`src/rtl/lfsr_word_serializer.sv`:
```
// lfsr_word_serializer
// Captures free-running LFSR words into a small circular FIFO and emits them
// MSB-first as a serial bit stream over a valid/ready handshake. The LFSR
// cannot be stalled, so words that arrive while the FIFO is full are dropped
// and counted in a saturating counter. All outputs are decoded from registers.

module lfsr_word_serializer #(
    parameter int WIDTH  = 28,
    parameter int DEPTH  = 4,
    parameter int DROP_W = 16
) (
    input  logic                     clk,
    input  logic                     resetn,
    input  logic [WIDTH-1:0]         in_data,
    input  logic                     in_valid,
    output logic                     out_bit,
    output logic                     out_valid,
    input  logic                     out_ready,
    output logic                     out_last,
    output logic [$clog2(DEPTH):0]   fifo_level,
    output logic [DROP_W-1:0]        drop_count
);

    // Pointer width, level width and bit counter width
    localparam int AW = $clog2(DEPTH);
    localparam int CW = $clog2(WIDTH);

    localparam logic [AW:0]       FULL_LEVEL = (AW + 1)'(DEPTH);
    localparam logic [AW:0]       LEVEL_ONE  = (AW + 1)'(1);
    localparam logic [AW-1:0]     PTR_ONE    = AW'(1);
    localparam logic [CW-1:0]     LAST_BIT   = CW'(WIDTH - 1);
    localparam logic [CW-1:0]     CNT_ONE    = CW'(1);
    localparam logic [DROP_W-1:0] DROP_ONE   = DROP_W'(1);
    localparam logic [DROP_W-1:0] DROP_MAX   = '1;

    typedef enum logic {
        IDLE  = 1'b0,
        SHIFT = 1'b1
    } state_t;

    state_t state;
    state_t state_next;

    logic [WIDTH-1:0] mem [DEPTH];
    logic [AW-1:0]    rd_ptr;
    logic [AW-1:0]    wr_ptr;
    logic [WIDTH-1:0] shreg;
    logic [CW-1:0]    bit_cnt;

    logic fifo_nonempty;
    logic fifo_full;
    logic bit_accept;
    logic last_accept;
    logic load;
    logic shift_en;
    logic clear_cnt;
    logic push;
    logic drop;

    // Handshake decodes derived from registered state only
    always_comb begin
        fifo_nonempty = 1'b0;
        fifo_full     = 1'b0;
        bit_accept    = 1'b0;
        last_accept   = 1'b0;
        fifo_nonempty = (fifo_level != '0);
        fifo_full     = (fifo_level == FULL_LEVEL);
        bit_accept    = (state == SHIFT) && out_ready;
        last_accept   = bit_accept && (bit_cnt == LAST_BIT);
    end

    // Next-state and shifter control; a finished word is followed directly
    // by the next one when the FIFO holds data, so there is no bubble
    always_comb begin
        state_next = state;
        load       = 1'b0;
        shift_en   = 1'b0;
        clear_cnt  = 1'b0;
        case (state)
            IDLE: begin
                if (fifo_nonempty) begin
                    load       = 1'b1;
                    state_next = SHIFT;
                end
            end
            SHIFT: begin
                if (last_accept) begin
                    if (fifo_nonempty) begin
                        load = 1'b1;
                    end else begin
                        shift_en   = 1'b1;
                        clear_cnt  = 1'b1;
                        state_next = IDLE;
                    end
                end else if (bit_accept) begin
                    shift_en = 1'b1;
                end
            end
            default: begin
                state_next = IDLE;
            end
        endcase
    end

    // Write acceptance: a full FIFO still takes a word when the head leaves
    // in the same cycle, otherwise the word is lost
    always_comb begin
        push = 1'b0;
        drop = 1'b0;
        if (in_valid) begin
            if (!fifo_full || load) begin
                push = 1'b1;
            end else begin
                drop = 1'b1;
            end
        end
    end

    // FSM state register
    always_ff @(posedge clk or negedge resetn) begin
        if (!resetn) begin
            state <= IDLE;
        end else begin
            state <= state_next;
        end
    end

    // FIFO storage; contents are meaningless while the level says empty
    always_ff @(posedge clk) begin
        if (push) begin
            mem[wr_ptr] <= in_data;
        end
    end

    // FIFO pointers and occupancy; pointers wrap naturally at DEPTH
    always_ff @(posedge clk or negedge resetn) begin
        if (!resetn) begin
            rd_ptr     <= '0;
            wr_ptr     <= '0;
            fifo_level <= '0;
        end else begin
            if (push) begin
                wr_ptr <= wr_ptr + PTR_ONE;
            end
            if (load) begin
                rd_ptr <= rd_ptr + PTR_ONE;
            end
            case ({push, load})
                2'b10:   fifo_level <= fifo_level + LEVEL_ONE;
                2'b01:   fifo_level <= fifo_level - LEVEL_ONE;
                default: fifo_level <= fifo_level;
            endcase
        end
    end

    // Shift register and bit position; the final shift of a word empties
    // the register so out_bit rests at 0 while idle
    always_ff @(posedge clk or negedge resetn) begin
        if (!resetn) begin
            shreg   <= '0;
            bit_cnt <= '0;
        end else if (load) begin
            shreg   <= mem[rd_ptr];
            bit_cnt <= '0;
        end else if (shift_en) begin
            shreg <= {shreg[WIDTH-2:0], 1'b0};
            if (clear_cnt) begin
                bit_cnt <= '0;
            end else begin
                bit_cnt <= bit_cnt + CNT_ONE;
            end
        end
    end

    // Saturating count of words lost to a full FIFO
    always_ff @(posedge clk or negedge resetn) begin
        if (!resetn) begin
            drop_count <= '0;
        end else if (drop && (drop_count != DROP_MAX)) begin
            drop_count <= drop_count + DROP_ONE;
        end
    end

    // Serial outputs decoded from registers
    always_comb begin
        out_valid = 1'b0;
        out_bit   = 1'b0;
        out_last  = 1'b0;
        out_valid = (state == SHIFT);
        out_bit   = shreg[WIDTH-1];
        out_last  = (state == SHIFT) && (bit_cnt == LAST_BIT);
    end

endmodule

```
`config.mk`:
```
export PLATFORM = asap7
export DESIGN_NAME = lfsr_word_serializer
export DESIGN_NICKNAME = d
export VERILOG_FILES = /design/src/rtl/lfsr_word_serializer.sv
export SDC_FILE = /design/constraint.sdc
export NUM_CORES = 1
export LEC_CHECK = 0
export CORE_UTILIZATION = 30
export CORNER = BC
export CTS_CLUSTER_SIZE = 16
export DETAILED_ROUTE_END_ITERATION = 8
export DONT_BUFFER_PORTS = 1
export RECOVER_POWER = 100
export SYNTH_ARGS = -nofsm -noshare
export SYNTH_HDL_FRONTEND = slang
export SYNTH_SLANG_ARGS = --single-unit
export TNS_END_PERCENT = 20
```
`constraint.sdc`:
```
# times in ps, capacitances in fF
create_clock -name clk -period 241 [get_ports clk]
set_input_delay 12.05 -clock clk [delete_from_list [all_inputs] [get_ports clk]]
set_output_delay 12.05 -clock clk [all_outputs]
set_load 5 [all_outputs]
```
==> impl_results.md, run 1 <==
- P_leak: approximately 0.084 µW
- Vias in the first global route: about 7,500
- Hpwl dp: 1.40 mm
- Root buf cell: BUFx4
- Setup Crit Path Kind: flip-flop to flip-flop
- GRT Util Overall: 0.0581
- Final instance area: 144 µm²
- Worst vdd ir: between 8 and 9 mV
- DRT M2 WL: 984 µm
- Nature of the critical path endpoint: flip-flop
- Synth Area per Inst: ~0.14 µm²
- Maximum fanout along the worst path: 15
- Slew HR: 0.380
- Row cnt: 73
- Die ar.: roughly 480 µm²
- Worst Path Required: just under 300 ps
- Drt first pass iters: 3
- Share of the yosys chip area belonging to registers: 0.455
- Total CTS buffers: 17
- Pin count of the biggest net entering global routing: 46
- Synth Instances: ~840
- Synth Warn #: 1
- Grt ovf: 0
- Yosys reg bits: 169
- Area Overhead vs Synth: 20.4%
- Hold Fails Final Rpt: 0
- Via density: 6.47
- Initial DRC Count: about 180
- Ys flop type: DFFHQNx1
- Area leader, netlist: DFFHQNx1
- Area contributors post-synth: DFFHQNx1 (27%), DFFASRHQNx1 (18%), NAND2x1 (11%)
- RSZ-0062 raised after global routing: false
- Slew Viols, Final: 0
- WHS: approximately 0.088 ps
- H-tree depth: 4
- IO Port Bufs: 0
- CTS tree: built
- Netlist cell types: 36
- Share of cells above drive strength 1: 0.447
- Top-area cell type share of the netlist area: 0.274
- Clk sink count: roughly 170
- Die height: ~22 µm
- Internal power: between 3000 and 4000 µW
- Max Clock Skew: a little under 7 ps
- Setup_tns: 0 ps
- Setup Viol. Count Final: 0
- Sequential cell fraction of total power: 0.408
- Slew @ Worst Pin: about 200 ps
- Switching Share: 0.313
- DR WL M3: roughly 1.1 mm
- Post-CTS sizing: 0
- # DRC: 0
- First-pass GRT wire length: 3.66 mm
- Synth async-reset ratio: 0.337
- Worst-skew pair later-pin latency: approximately 66 ps
- IO Pins: 54
- Final WL: approximately 2.2 mm
- Clock group share of total power: 0.201
- Worst Setup Start Kind: flip-flop
- Post-route minimum period: 236 ps
- Wire length per cell: ~1.8 µm
- Final Cycle Share: 0.979
- Critical path arrival: roughly 290 ps
- P_sw: approximately 1600 µW
- Util after Layout: 0.367
- Vias: 8,065
- MaxCap Viol Count: 0
- Worst Hold Class: input pin to async pin
- Initial Utilization: 0.305
- Synthesized area: 119 µm²
- Power per standard cell area: between 30,000 and 40,000 nW/µm²
- Post-route ant nets: 0
- Most frequent cells in the layout: BUFx2 (203), NAND2x1 (144), OA21x2 (114)
- Clk slew on worst S/H paths: approximately 14 ps
- Longest Clk Path Bufs: 2
- Diode count: 0
- GP Congestion: 0.516
- Status: finished clean
- Max Freq: around 4.2 GHz
- M4 routed WL: 123 µm
- DP Area: about 120 µm²
- Core box area: approximately 390 µm²
- Die Wd: ~22 µm
- Layout net count: between 1,000 and 1,500
- Most common cell after layout, fill and taps aside: BUFx2
- Comb pwr share: 0.390
==> metrics by stage <==
step	power, µW	setup WS [ps]	cells
floorplan	3810	26.4	899
detailed placement	3890	11.0	1022
global route	5320	0.320	1246
global placement	3880	12.5	1022
finish	5150	5.10	1246
CTS	5180	8.35	1244
==> power by group through the flow <==
stage | clock (µW) | sequential, µW | combinational [µW]
6_report | 1040 | 2100 | 2010
5_1_grt | 1080 | 2130 | 2110
4_1_cts | 1050 | 2110 | 2020
3_5_place_dp | 0 | 2130 | 1760
3_3_place_gp | 0 | 2130 | 1750
2_1_floorplan | 0 | 2100 | 1710
==> worst paths after layout <==
check | startpoint | endpoint | slack [ps] | cells after the start
setup / recovery | bit_cnt[2]$_DFFE_PN0P_ | drop_count[11]$_DFFE_PN0P_ | 5 | 6
hold reg to reg | drop_count[15]$_DFFE_PN0P_ | drop_count[15]$_DFFE_PN0P_ | 39 | 1
max in group asynchronous | resetn | drop_count[12]$_DFFE_PN0P_ | 171 | 5
hold / removal | resetn | drop_count[3]$_DFFE_PN0P_ | 0.09 | 4
min in group clk | in_valid | drop_count[12]$_DFFE_PN0P_ | 3 | 4
setup reg to reg | bit_cnt[2]$_DFFE_PN0P_ | drop_count[11]$_DFFE_PN0P_ | 5 | 6
==> flip-flops by register name, indices dropped and copies added, names as in the netlist <==
signal and cells:
rd_ptr 2, shreg 28, drop_count 16, wr_ptr 2, mem 112, fifo_level 3, out_valid 1, bit_cnt 5
==> cell families after synthesis <==
logic type	after synthesis	share of synthesized area
flip-flops	169	0.455
AO/OA/AOI/OAI	253	0.244
other	1	0.000366
AND/OR/NAND/NOR	255	0.194
buffers and inverters	150	0.0875
XOR/XNOR	15	0.0203
==> critical path, cell delays in order, from the launching register on <==
cell and delay, ps:
DFFASRHQNx1 49, INVx1 18, OR5x1 48, BUFx3 26
NAND3x2 28, OR5x1 27, XNOR2x2 21
==> synthesized netlist by cell type, drive strengths merged (7+ instances only) <==
cell / n
NAND2: 144
OR4: 8
AO21: 36
OA211: 58
OA21: 114
OR3: 14
AND2: 37
DFFHQN: 112
AOI211: 28
INV: 90
DFFASRHQN: 57
XNOR2: 15
OAI21: 7
AND3: 34
BUF: 60
==> layout make-up <==
cell class | instances | area (µm²)
well taps | 146 | 4.26
inverters | 90 | 3.94
clock inverters | 11 | 2.03
tie cells | 57 | 2.49
fillers | 1876 | 248
clock buffers | 21 | 4.49
multi-input cells | 523 | 54.6
repair buffers | 229 | 17.6
flip-flops and latches | 169 | 54.3
==> layer usage <==
| metal | GRT usage | part of all wire | vias to the layer above |
|---|---|---|---|
| M1 | - | - | 3260 |
| M2 | 0.137 | 0.44 | 4511 |
| M3 | 0.116 | 0.49 | 255 |
| M4 | 0.0157 | 0.055 | 39 |
| M5 | 0.0138 | 0.020 | 0 |
| M6 | 0 | 0 | 0 |
| M7 | 0 | 0 | - |
==> what timing repair did <==
action | CTS | global route
setup buffers | 0 | 0
hold buffers | 190 | 2
hold endpoints to repair | 180 | 4
(Power assumes the default switching activity.)
==> run 2, diff against run 1 <==
- HOLD_SLACK_MARGIN: default -> 12.0
- SLEW_MARGIN: default -> 20
- TNS_END_PERCENT: 20 -> 30
==> impl_results.md, run 2 (synthesis gave the netlist of run 1 again) <==
- Worst-skew pair later-pin latency: 65 ps
- Via density: 6.48
- Largest registers: mem: 112 flops, shreg: 28 flops, drop_count: 16 flops
- Wire length per cell: about 1.8 µm
- DR WL M3: between 1 and 1.5 mm
- Hold Fails Final Rpt: 0
- Most frequent cells in the layout: BUFx2 (222), NAND2x1 (144), OA21x2 (114)
- Pin count of the biggest net entering global routing: 45
- Delay-heaviest family, CP: buffers and inverters
- Post-route ant nets: 0
- Most common cell after layout, fill and taps aside: BUFx2
- Maximum fanout along the worst path: 28
- Slew @ Worst Pin: ~160 ps
- First-pass GRT wire length: between 3 and 4 mm
- Nature of the critical path endpoint: flip-flop
- Grt ovf: 0
- # DRC: 0
- Layout net count: 1,134
- Root buf cell: BUFx4
- Core box area: 392 µm²
- Slew Viols, Final: 0
- Initial DRC Count: 165
- WP buf/inv: 3
- RSZ-0062 raised after global routing: false
- DRT M2 WL: about 990 µm
- Setup_tns: 0 ps
- Post-route minimum period: 236 ps
- Critical path arrival: around 290 ps
- Setup Crit Path Kind: flip-flop to flip-flop
- Vias: 8,171
- Worst Setup Start Kind: flip-flop
- Crit path cell chain: INVx1 -> OR5x2 -> AO31x2 -> BUFx3 -> NAND2x1 -> OA21x2 -> BUFx2
- WHS: 13.6 ps
- Power per standard cell area: about 35,000 nW/µm²
- # Post-CTS Setup Buffers: 0
- Critical Path Max Stage Delay: between 40 and 50 ps
- Max Freq: between 4 and 5 GHz
- Setup Viol. Count Final: 0
- Worst vdd ir: 8.02 mV
- Share of cells above drive strength 1: 0.456
- M4 routed WL: approximately 120 µm
- Worst Hold Class: input pin to async pin
- Clk sink count: about 170
- GRT Util Overall: 0.0579
- Non-Filler Instances: approximately 1,300
- IO Pins: 54
- Area Overhead vs Synth: 21.0%
- Slew HR: 0.509
- Die height: 21.9 µm
- Worst Path Required: between 200 and 300 ps
- Die Wd: around 22 µm
- Vias in the first global route: ~7,600
- P_leak: between 0.08 and 0.09 µW
- Clk slew on worst S/H paths: around 14 ps
- IO Port Bufs: 0
- Placed cells: around 1,000
- Total CTS buffers: 17
- Longest Clk Path Bufs: 2
- CTS tree: built
- Status: finished clean
- Largest register by flop count: mem
- GP Congestion: slightly above 0.5
- Hpwl dp: 1.40 mm
- MaxCap Viol Count: 0
- Initial Utilization: 0.305
- Drt first pass iters: 4
- Diode count: 0
- Slowest-stage cell, CP: DFFASRHQNx1
- Final Cycle Share: 0.979
- Die ar.: ~480 µm²
- Final WL: 2.26 mm
- H-tree depth: 4
- Max Clock Skew: between 6 and 7 ps
- Max reg flops: 112
- Row cnt: between 70 and 80
## run 2: per-layer routing
layer / up-vias / track usage / part of all wire
M6: 0 / 0 / 0
M4: 40 / 0.0156 / 0.054
M7: - / 0 / 0
M5: 0 / 0.0139 / 0.019
M1: 3290 / - / -
M2: 4588 / 0.137 / 0.44
M3: 253 / 0.115 / 0.49
## run 2: where the power goes
part | switching, µW | internal [µW]
logic | 802 | 1130
clock network | 472 | 565
registers | 322 | 1780
total | 1600 | 3480
## run 2: what timing repair did
action | in CTS | in global routing
gates resized for setup | 0 | 1
hold buffers | 205 | 2
setup endpoints to repair | 0 | 1
hold endpoints to repair | 215 | 6
## run 2: tightest hold or removal path: cells and delay by family
| kind | cells | cell delay [ps] |
|---|---|---|
| buffers and inverters | 6 | 81 |
## run 2: path summary, 6_finish.rpt
path                                                 start                    endpoint  slack, ps  cells after the start
worst min register to register  drop_count[15]$_DFFE_PN0P_  drop_count[15]$_DFFE_PN0P_         39                      1
worst min-delay path                                resetn       shreg[10]$_DFFE_PN0P_         14                      6
worst max-delay path                bit_cnt[2]$_DFFE_PN0P_         mem[1][8]$_DFFE_PP_          5                      7
min in group clk                               in_data[13]        mem[2][13]$_DFFE_PP_         15                      6
worst max register to register      bit_cnt[2]$_DFFE_PN0P_         mem[1][8]$_DFFE_PP_          5                      7
max in group asynchronous                           resetn       shreg[25]$_DFFE_PN0P_        167                      6
## run 2: final cells by class
cell class	count	area, µm²
multi-input cells	523	54.4
clock inverters	11	2.03
repair buffers	244	18.5
flip-flops and latches	169	54.3
well taps	146	4.26
tie cells	57	2.49
fillers	1898	247
inverters	90	3.95
clock buffers	21	4.49
## run 2: stage by stage
| stage | util | total power [µW] | instance area [µm²] | setup slack, ps |
|---|---|---|---|---|
| 6_report | 0.369 | 5070 | 144 | 4.96 |
| 5_1_grt | 0.369 | 5240 | 144 | 1.94 |
| 4_1_cts | 0.370 | 5110 | 145 | 8.35 |
| 3_5_place_dp | 0.315 | 3890 | 124 | 11.0 |
| 3_3_place_gp | 0.315 | 3880 | 124 | 12.5 |
| 2_1_floorplan | - | 3810 | 122 | 26.4 |
